### src/rtl/tx3_block_assembler.sv
// Packs a valid/ready word stream into DATA_WIDTH-bit blocks for the tx3 cipher core.
// A short final block is padded with PAD_WORD and held until the consumer accepts it.
module tx3_block_assembler #(
  parameter int unsigned DATA_WIDTH = 64,
  parameter int unsigned WORD_WIDTH = 8,
  parameter logic [WORD_WIDTH-1:0] PAD_WORD = 8'h80,
  localparam int unsigned WORDS = DATA_WIDTH / WORD_WIDTH,
  localparam int unsigned CW = $clog2(WORDS + 1)
) (
  input  logic                  clk_i,
  input  logic                  rst_ni,
  input  logic [WORD_WIDTH-1:0] word_i,
  input  logic                  word_valid_i,
  output logic                  word_ready_o,
  input  logic                  last_i,
  output logic [DATA_WIDTH-1:0] block_o,
  output logic                  block_valid_o,
  input  logic                  block_ready_i,
  output logic [CW-1:0]         block_pad_count_o
);

  generate
    if ((DATA_WIDTH % WORD_WIDTH) != 0) begin : g_width_check
      $error("DATA_WIDTH must be a multiple of WORD_WIDTH");
    end
  endgenerate

  localparam logic [0:0]    S_FILL    = 1'b0;
  localparam logic [0:0]    S_FULL    = 1'b1;
  localparam logic [CW-1:0] LAST_SLOT = CW'(WORDS - 1);

  logic [0:0]            state_q, state_d;
  logic [CW-1:0]         count_q, count_d;
  logic [CW-1:0]         pad_q, pad_d;
  logic [DATA_WIDTH-1:0] block_q, block_d;

  logic          accept;
  logic          closing;
  logic [CW-1:0] wr_idx;

  // Ready is forced low during reset; in FULL it follows the consumer so a new
  // word can open the next block in the same cycle the held one is taken.
  assign word_ready_o = rst_ni & ((state_q == S_FILL) | block_ready_i);
  assign accept       = word_valid_i & word_ready_o;
  assign wr_idx       = (state_q == S_FULL) ? '0 : count_q;
  assign closing      = accept & (last_i | (wr_idx == LAST_SLOT));

  assign block_o           = block_q;
  assign block_valid_o     = (state_q == S_FULL);
  assign block_pad_count_o = pad_q;

  generate
    for (genvar gi = 0; gi < int'(WORDS); gi++) begin : g_slot
      localparam logic [CW-1:0] SLOT = CW'(gi);
      always_comb begin
        block_d[gi*WORD_WIDTH +: WORD_WIDTH] = block_q[gi*WORD_WIDTH +: WORD_WIDTH];
        if (accept) begin
          if (wr_idx == SLOT) begin
            block_d[gi*WORD_WIDTH +: WORD_WIDTH] = word_i;
          end else if (last_i && (SLOT > wr_idx)) begin
            block_d[gi*WORD_WIDTH +: WORD_WIDTH] = PAD_WORD;
          end
        end
      end
    end
  endgenerate

  always_comb begin
    state_d = state_q;
    count_d = count_q;
    pad_d   = pad_q;
    if (state_q == S_FILL) begin
      if (closing) begin
        state_d = S_FULL;
        count_d = '0;
        pad_d   = LAST_SLOT - wr_idx;
      end else if (accept) begin
        count_d = count_q + CW'(1);
      end
    end else if (block_ready_i) begin
      if (closing) begin
        // Turnover straight into another complete block: no bubble on valid.
        count_d = '0;
        pad_d   = LAST_SLOT - wr_idx;
      end else if (accept) begin
        state_d = S_FILL;
        count_d = CW'(1);
      end else begin
        state_d = S_FILL;
        count_d = '0;
      end
    end
  end

  always_ff @(posedge clk_i or negedge rst_ni) begin
    if (!rst_ni) begin
      state_q <= S_FILL;
      count_q <= '0;
      pad_q   <= '0;
      block_q <= '0;
    end else begin
      state_q <= state_d;
      count_q <= count_d;
      pad_q   <= pad_d;
      block_q <= block_d;
    end
  end

endmodule

### config.mk
export PLATFORM = asap7
export DESIGN_NAME = tx3_block_assembler
export DESIGN_NICKNAME = d
export VERILOG_FILES = /design/src/rtl/tx3_block_assembler.sv
export SDC_FILE = /design/constraint.sdc
export NUM_CORES = 1
export LEC_CHECK = 0
export BUFFER_PORTS_ARGS = -buffer_cell BUFx2_ASAP7_75t_R
export CAP_MARGIN = 20
export CORE_MARGIN = 1
export CORE_UTILIZATION = 59
export CORNER = BC
export DETAILED_ROUTE_END_ITERATION = 6
export GPL_TIMING_DRIVEN = 0
export PLACE_DENSITY = 0.95
export SYNTH_ARGS = -nofsm -noshare
export SYNTH_HDL_FRONTEND = slang
export SYNTH_SLANG_ARGS = --single-unit
### constraint.sdc
# times in ps, capacitances in fF
create_clock -name clk_i -period 330 [get_ports clk_i]
set_input_delay 33 -clock clk_i [delete_from_list [all_inputs] [get_ports clk_i]]
set_output_delay 33 -clock clk_i [all_outputs]
set_load 2 [all_outputs]
==> results of run 1 <==
==> final timing paths <==
kind                                       to
worst max-delay path               count_q[2]
worst min-delay path               block_o[5]
worst max register to register    block_o[55]
worst min register to register    block_o[50]
max in group asynchronous          count_q[0]
min in group clk_i              block_valid_o
==> state kept, by name (all words and copies together) (netlist names) <==
name and flops:
count_q 4, block_o 64, block_valid_o 1, block_pad_count_o 4
==> final cells by class <==
class | instances | area (µm²) | share of cell area
clock inverter | 1 | 0.0875 | 0.00142
inverter | 82 | 3.62 | 0.0586
buffer | 15 | 1.50 | 0.0243
timing repair buffer | 83 | 6.30 | 0.102
clock buffer | 14 | 1.44 | 0.0234
tap | 66 | 1.92 | 0.0312
sequential | 73 | 27.7 | 0.448
tie | 73 | 3.19 | 0.0517
multi-input combinational | 152 | 16.0 | 0.259
==> kinds of logic (layout without fill, tap and decap cells) <==
| logic type | after synthesis | in the layout | synth area share |
|---|---|---|---|
| buffers and inverters | 97 | 195 | 0.105 |
| AO/OA/AOI/OAI | 94 | 94 | 0.219 |
| other | 1 | 73 | 0.000896 |
| flip-flops | 73 | 73 | 0.567 |
| AND/OR/NAND/NOR | 58 | 58 | 0.108 |
==> cells in the mapped netlist <==
library cell | count | area [µm²]
BUFx4f | 1 | 0.117
AO21x2 | 1 | 0.102
OA21x2 | 6 | 0.612
NOR3x1 | 1 | 0.160
AND4x1 | 3 | 0.306
NOR2x2 | 1 | 0.146
AO21x1 | 26 | 2.27
AO33x2 | 2 | 0.292
OA211x2 | 2 | 0.233
AO32x1 | 24 | 2.80
DFFASRHQNx1 | 73 | 27.7
NAND2x1 | 4 | 0.350
AO22x2 | 1 | 0.146
INVx2 | 2 | 0.117
AOI22x1 | 4 | 0.583
TIEHIx1 | 1 | 0.0437
NOR2x1 | 10 | 0.875
AND3x2 | 2 | 0.204
BUFx6f | 4 | 0.583
OR3x1 | 3 | 0.262
AOI21x1 | 7 | 0.816
OAI22x1 | 8 | 1.17
INVx1 | 80 | 3.50
BUFx2 | 5 | 0.365
OAI21x1 | 4 | 0.467
AO22x1 | 8 | 1.05
AND3x1 | 25 | 2.19
BUFx3 | 5 | 0.437
AND2x2 | 9 | 0.787
OA22x2 | 1 | 0.146
==> per-stage QoR <==
stage	std cells	setup slack (ps)	total power, µW	instance area [µm²]	hold WS [ps]
floorplan	395	138	460	51.9	16.1
global placement	541	13.4	530	59.7	38.5
detailed placement	541	10.9	534	59.7	38.7
CTS	557	57.2	739	61.3	0.896
global route	559	76.2	763	61.7	1.23
finish	559	84.0	740	61.7	2.42
==> power groups by stage <==
stage / Sequential, µW / Combinational [µW] / Clock [µW]
2_1_floorplan: 311 / 149 / 0
3_3_place_gp: 314 / 216 / 0
3_5_place_dp: 315 / 219 / 0
4_1_cts: 307 / 220 / 212
5_1_grt: 309 / 232 / 222
6_report: 306 / 222 / 212
==> layout by cell type (no fill, tap or decap), types with 2 or more instances in the layout <==
cell         instances
OAI22x1              8
AND4x1               3
INVx1               80
DFFASRHQNx1         73
NOR2x1              10
AOI21x1              7
OA21x2               6
AND2x2               9
NAND2x1              4
AND3x2               2
OAI21x1              4
AND3x1              25
BUFx6f               4
AO22x1               8
OR3x1                3
AOI22x1              4
OA211x2              2
AO21x1              26
AO33x2               2
TIEHIx1             73
INVx2                2
BUFx3                5
BUFx12               2
AO32x1              24
BUFx2               98
==> routing by layer <==
layer  global-route usage  share of wire
M6                      0              0
M4                 0.0391           0.15
M3                  0.221           0.51
M7                      0              0
M2                  0.228           0.30
M5                 0.0358          0.045
==> timing repair <==
item | 4_1_cts | 5_1_grt
endpoints found under the hold margin | 1 | 2
setup buffers | 0 | 0
hold buffers | 1 | 1
resized for setup | 0 | 0
==> results.cfg, run 1 <==
[floorplan]
core_area_um2 = 80.4
rows = 33
fp.dieH_um = 11.1
die_x_um = 11.1
start_util = 0.607
io_pins = 83
dieArea_um2 = 123

[final_layout]
final_core_util = 0.768
nFillCells = 364
synthToLayoutAreaGrowth_pct = 26.4
final_nets = 502
drive_above_1_share = 0.284
diodes = 0

[critical_path]
worst_setup_path_end_kind = flip-flop
rr_startpoint = count_q[2]
cp.required_ps = 362
crit_buf_inv = 3
crit_start = rst_ni
worstSetupPathDepth = 7
r2r_cells = 6
crit_fanout = 41
critPathSlowestCell = BUFx2
critPathLaunchType = primary input
slowest_delay_ps = 47
cp.arrival_ps = 278
r2r_slack_ps = 118
crit_family = compound AO/OA/AOI/OAI gates
critPathKind = primary input to flip-flop
path_cells = BUFx2 -> BUFx16f -> OA211x2 -> BUFx6f -> AND3x2 -> AOI21x1 -> AO33x2

[place]
gp_congestion = 0.549
io_buffers = 80
dp_hpwl_um = 778

[route]
wl_m2_um = 318
wl_m3_um = 535
wirelength_um = 1060
drc = 0
num_vias = 3817
wl_m4_um = 153
drt-wirelength-per-cell_um = 1.89
drtPass1Iterations = 4
ant_nets = 0
first_iter_violations = 155
viasPerCell = 6.83

[logic_synthesis]
synth_seq_cells = 73
synthDistinctLibCells = 30
ys_seq_area_frac = 0.567
synth_area_um2 = 48.8
syn_avg_cell_area_um2 = 0.151
synth_cells = 323
yosys_warnings = 1

[pwr]
p_sw_uw = 261
p_int_uw = 479
power_leakage_uw = 0.0293
combPwrFrac = 0.300
p_seq_frac = 0.414
pwr-share-clk = 0.286
netSwitchingFraction = 0.353
vdd_drop_max_v = 0.00322
power.density_nw_per_um2 = 12000

[sta]
max_clock_freq_ghz = 4.06
period_needed_ps = 246
slew_headroom = 0.585
rsz0062_at_grt = false
fin_worst_skew_ps = 3.36
period_share = 0.746
slew_viol_final = 0
finalSetupTns_ps = 0
setup_violations = 0
worst_pin_slew_ps = 133
hold_viol_final = 0

[global_routing]
grt_max_degree = 78
grt.overflow.total = 0
grt_pass1_wl_um = 1680
grt_pass1_vias = 3479
grt.total_usage = 0.107

[cts]
cts_max_level = 3
cts_num_sinks = 73
tritoncts = built
clk_pin_slew_ps = 25
clk_path_buf_depth = 2
clock_latency_ps = 46
clockRootBuffer = BUFx2
cts_buffers = 9

[hold_path]
hold_path.class = primary input to asynchronous set/reset pin

[job]
drv_cap = 0

[run_status]
status = complete, no violations
Note: power is estimated with default switching activity, not from simulation.
==> inputs of run 2 (changes only) <==
--- a/config.mk
+++ b/config.mk
@@ -5,14 +5,15 @@
 export SDC_FILE = /design/constraint.sdc
 export NUM_CORES = 1
 export LEC_CHECK = 0
+export ABC_AREA = 1
 export BUFFER_PORTS_ARGS = -buffer_cell BUFx2_ASAP7_75t_R
 export CAP_MARGIN = 20
 export CORE_MARGIN = 1
-export CORE_UTILIZATION = 59
+export CORE_UTILIZATION = 51
 export CORNER = BC
 export DETAILED_ROUTE_END_ITERATION = 6
 export GPL_TIMING_DRIVEN = 0
-export PLACE_DENSITY = 0.95
+export PLACE_DENSITY = 0.89
 export SYNTH_ARGS = -nofsm -noshare
 export SYNTH_HDL_FRONTEND = slang
 export SYNTH_SLANG_ARGS = --single-unit
==> constraint.sdc (replaced) <==
# times in ps, capacitances in fF
create_clock -name clk_i -period 199 [get_ports clk_i]
set_input_delay 19.9 -clock clk_i [delete_from_list [all_inputs] [get_ports clk_i]]
set_output_delay 19.9 -clock clk_i [all_outputs]
set_load 2 [all_outputs]
==> results.cfg, run 2 <==
[global_routing]
grt.overflow.total = 0
grt_max_degree = 75
grt_pass1_vias = 3814
grt_pass1_wl_um = 1900
grt.total_usage = 0.0904

[final_layout]
finalInstanceArea_um2 = 74.3
layout_common_cells = 95 x BUFx2, 85 x INVx1, 73 x DFFASRHQNx1, 73 x TIEHIx1, 66 x OAI21x1
nFillCells = 518
final_nets = 607
diodes = 0
synthToLayoutAreaGrowth_pct = 27.5
final_common_cell = BUFx2
largest_reg_flops = 64
drive_above_1_share = 0.274

[place]
postPlaceCellArea_um2 = 69.1
io_buffers = 74
dp_hpwl_um = 871
gp_congestion = 0.542

[route]
drc = 0
ant_nets = 0
drt-wirelength-per-cell_um = 1.81
first_iter_violations = 130
drtPass1Iterations = 4
viasPerCell = 6.35
wirelength_um = 1230
num_vias = 4294

[critical_path]
critPathKind = flip-flop to flip-flop
critPathSlowestCell = DFFASRHQNx1
crit_buf_inv = 3
cp.arrival_ps = 226
crit_family = buffers and inverters
crit_fanout = 10
cp.required_ps = 232
worst_setup_path_end_kind = flip-flop
r2r_slack_ps = 7
crit_start = count_q[3]
critPathLaunchType = flip-flop
slowest_delay_ps = 40
rr_startpoint = count_q[3]
path_cells = BUFx2 -> NAND3x1 -> BUFx4f -> NOR2x1 -> OAI21x1 -> BUFx6f -> NAND2x1 -> NAND2x1
timing.critical_path.mode_cell = NAND2x1

[hold_path]
hold_path.class = primary input to flip-flop
min_from = word_i[6]

[floorplan]
rows = 39
dieArea_um2 = 161
core_area_um2 = 112
io_pins = 83
die_x_um = 12.7
fp.dieH_um = 12.7
start_util = 0.520

[job]
drv_cap = 0

[cts]
tritoncts = built
clk_pin_slew_ps = 18
cts_buffers = 9
clk_path_buf_depth = 2
cts_max_level = 3
clockRootBuffer = BUFx4
clock_latency_ps = 47
cts_num_sinks = 73

[sta]
fin_worst_skew_ps = 2.87
period_needed_ps = 192
max_clock_freq_ghz = 5.20
slew_viol_final = 0
worst_pin_slew_ps = 133
slew_headroom = 0.585
finalSetupTns_ps = 0
setup_violations = 0
period_share = 0.967
hold_viol_final = 0

[logic_synthesis]
synthTopCellsByCount = 88 x INVx1, 73 x DFFASRHQNx1, 66 x OAI21x1, 55 x NAND2x1, 28 x NAND3x1
ys_seq_area_frac = 0.475
ys.flop_type = DFFASRHQNx1
yosys_warnings = 1
netlist.area_leader.share = 0.475
synthDistinctLibCells = 25
synth_area_um2 = 58.2
synth_top_cell_by_area = DFFASRHQNx1
synthArstFlopShare = 1.00
yosysMostFrequentCell = INVx1
synth_cells = 408
syn_avg_cell_area_um2 = 0.143
synth_seq_cells = 73
synthTopCellsByArea = DFFASRHQNx1 48%, OAI21x1 13%, NAND2x1 8.3%

[pwr]
power_leakage_uw = 0.0364
power.total_uw = 1740
vdd_drop_max_v = 0.00938
power.density_nw_per_um2 = 23400

[run_status]
status = complete, no violations
[run 2: logic make-up after synthesis]
family / count (synthesis) / synth area share
and+or+nand+nor: 122 / 0.230
other: 1 / 0.000751
DFF: 73 / 0.475
buffers and inverters: 113 / 0.100
AOI/OAI and AO/OA: 99 / 0.194
[run 2: worst reg2reg max path: cells and delay by family (launching register included)]
kind                   cells  stage delay (ps)
AO/OA/AOI/OAI              1               14
AND/OR/NAND/NOR            4               58
flip-flops                 1               40
buffers and inverters      3               66
[run 2: repair_timing]
item / CTS / global route
pin swaps: 3 / 4
hold buffers: 4 / 7
gates resized for setup: 8 / 12
setup buffers: 15 / 4
cloned: 0 / 0
hold endpoints to repair: 8 / 47
setup endpoints to repair: 74 / 56
[run 2: report_power, final]
part / total, µW / internal (µW) / switching [µW] / leakage [µW]
Clock: 423 / 234 / 189 / 0.00157
Combinational: 659 / 264 / 395 / 0.0270
Sequential: 658 / 575 / 83.3 / 0.00791
[run 2: layout make-up]
type / instances / area (µm²) / area share
inverter: 93 / 4.23 / 0.0569
clock inverter: 1 / 0.0729 / 0.000982
sequential: 73 / 27.7 / 0.373
timing repair buffer: 104 / 8.14 / 0.110
buffer: 19 / 1.79 / 0.0242
clock buffer: 14 / 1.85 / 0.0249
multi-input combinational: 221 / 25.0 / 0.337
tie: 73 / 3.19 / 0.0430
tap: 78 / 2.27 / 0.0306
[run 2: per-stage QoR]
step           hold WS, ps  setup slack, ps  utilization  std cells
2_1_floorplan         3.00             3.67            -        480
3_3_place_gp          38.0             -114        0.617        632
3_5_place_dp          38.4             -119        0.617        632
4_1_cts              0.290            0.301        0.652        665
5_1_grt              0.349          -0.0632        0.663        676
6_report              1.19             6.60        0.663        676
[run 2: final timing paths]
kind	endpoint	cells after the start
worst max-delay path	block_o[54]	8
worst min-delay path	block_o[6]	2
worst max register to register	block_o[54]	8
worst min register to register	block_o[35]	1
max in group asynchronous	block_o[54]	3
min in group asynchronous	block_o[53]	3
[run 2: metal layers]
layer | part of all wire | GRT usage | routed length [µm]
M7 | 0 | 0 | 0
M6 | 0 | 0 | 0
M5 | 0.029 | 0.0269 | 36
M4 | 0.12 | 0.0317 | 146
M3 | 0.51 | 0.182 | 621
M2 | 0.34 | 0.204 | 421
==> inputs of run 3 (changes only) <==
--- a/config.mk
+++ b/config.mk
@@ -14,6 +14,7 @@
 export DETAILED_ROUTE_END_ITERATION = 6
 export GPL_TIMING_DRIVEN = 0
 export PLACE_DENSITY = 0.89
+export REMOVE_ABC_BUFFERS = 1
 export SYNTH_ARGS = -nofsm -noshare
 export SYNTH_HDL_FRONTEND = slang
 export SYNTH_SLANG_ARGS = --single-unit
==> results.cfg, run 3 (same netlist as run 2, synthesis figures left out) <==
[critical_path]
worst_setup_path_end_kind = flip-flop
crit_fanout = 7
critPathKind = flip-flop to flip-flop
cp.required_ps = 231
crit_family = compound AO/OA/AOI/OAI gates
critPathSlowestCell = DFFASRHQNx1
timing.critical_path.mode_cell = OAI21x1
crit_buf_inv = 2
path_cells = BUFx6f -> BUFx3 -> OAI21x1 -> NAND3x1 -> AOI21x1 -> OAI21x1
slowest_delay_ps = 50
cp.arrival_ps = 228
crit_start = block_valid_o
critPathLaunchType = flip-flop
rr_startpoint = block_valid_o

[global_routing]
grt_max_degree = 75
grt.overflow.total = 0
grt_pass1_vias = 3930
grt.total_usage = 0.0954
grt_pass1_wl_um = 1970

[cts]
cts_max_level = 3
clk_path_buf_depth = 2
clk_pin_slew_ps = 18
cts_buffers = 9
cts_num_sinks = 73
clockRootBuffer = BUFx4
tritoncts = built
clock_latency_ps = 47

[floorplan]
rows = 39
core_area_um2 = 112
dieArea_um2 = 161
start_util = 0.520
fp.dieH_um = 12.7
io_pins = 83
die_x_um = 12.7

[final_layout]
diodes = 0
drive_above_1_share = 0.285
final_core_util = 0.669
layout_common_cells = 93 x BUFx2, 85 x INVx1, 73 x DFFASRHQNx1, 73 x TIEHIx1, 66 x OAI21x1
final_nets = 608
synthToLayoutAreaGrowth_pct = 28.7
final_common_cell = BUFx2
nFillCells = 487
largest_reg_flops = 64
instances_no_fill = 678

[sta]
slew_headroom = 0.460
setup_violations = 0
hold_viol_final = 0
period_needed_ps = 195
slew_viol_final = 0
max_clock_freq_ghz = 5.12
fin_worst_skew_ps = 2.92
hold_slack_ps = 1.58
worst_pin_slew_ps = 173
rsz0062_at_grt = false
finalSetupTns_ps = 0
period_share = 0.981

[pwr]
netSwitchingFraction = 0.391
pwr-share-clk = 0.240
combPwrFrac = 0.388
vdd_drop_max_v = 0.0104
p_int_uw = 1080
p_sw_uw = 694
power.density_nw_per_um2 = 23700
p_seq_frac = 0.372
power_leakage_uw = 0.0372

[place]
dp.cells = 620
dp_hpwl_um = 844
io_buffers = 82
gp_congestion = 0.551

[route]
drt-wirelength-per-cell_um = 1.90
drc = 0
ant_nets = 0
drtPass1Iterations = 3
wirelength_um = 1290
num_vias = 4323
first_iter_violations = 67
viasPerCell = 6.38

[hold_path]
min_from = word_i[2]
hold_path.class = primary input to flip-flop

[job]
drv_cap = 0

[run_status]
status = complete, no violations
run 3: final cells by class:
cell class / instances / area [µm²] / area share
tie cells: 73 / 3.19 / 0.0426
clock inverters: 3 / 0.233 / 0.00311
well taps: 78 / 2.27 / 0.0303
multi-input cells: 224 / 25.9 / 0.345
flip-flops and latches: 73 / 27.7 / 0.369
clock buffers: 13 / 1.74 / 0.0231
repair buffers: 121 / 9.75 / 0.130
inverters: 93 / 4.24 / 0.0566
run 3: routing by layer:
layer,share of wire,routed length [µm],vias to the layer above,global-route usage
M1,-,-,1570,-
M2,0.31,399,2346,0.200
M3,0.53,678,338,0.200
M4,0.13,165,69,0.0346
M5,0.035,45,0,0.0322
M6,0,0,0,0
M7,0,0,-,0
run 3: worst paths after layout:
check | end | slack [ps] | depth (start not counted)
min in group asynchronous | block_o[27] | 4 | 4
max | block_o[13] | 4 | 6
min | block_o[34] | 2 | 3
max reg2reg | block_o[13] | 4 | 6
max in group asynchronous | block_o[57] | 100 | 5
min reg2reg | block_o[60] | 38 | 1
run 3: power by group through the flow:
| stage | logic (µW) | registers (µW) | clock network [µW] |
|---|---|---|---|
| detailed placement | 595 | 681 | 0 |
| finish | 688 | 660 | 426 |
| global route | 718 | 665 | 445 |
| global placement | 588 | 677 | 0 |
| CTS | 662 | 660 | 428 |
| floorplan | 413 | 666 | 0 |
run 3: what timing repair did:
item | in CTS | in global routing
setup buffers | 20 | 7
pin swaps | 8 | 4
resized for setup | 19 | 8
hold endpoints to repair | 71 | 57
setup endpoints to repair | 74 | 61
gates cloned | 2 | 1
hold buffers | 4 | 8
run 3: worst reg2reg max path, stage delays in order (launching register included):
cell         delay [ps]
DFFASRHQNx1          50
BUFx6f               21
BUFx3                20
OAI21x1              23
NAND3x1              25
AOI21x1              26
OAI21x1              17
run 3: stage by stage:
| step | total power, µW | instance area (µm²) | setup slack [ps] |
|---|---|---|---|
| final | 1770 | 75.0 | 3.82 |
| after global routing | 1830 | 75.0 | 1.84 |
| after CTS | 1750 | 73.4 | 0.120 |
| after detailed placement | 1280 | 68.0 | -206 |
| after global placement | 1270 | 68.0 | -203 |
| after floorplan | 1080 | 59.7 | -99.1 |
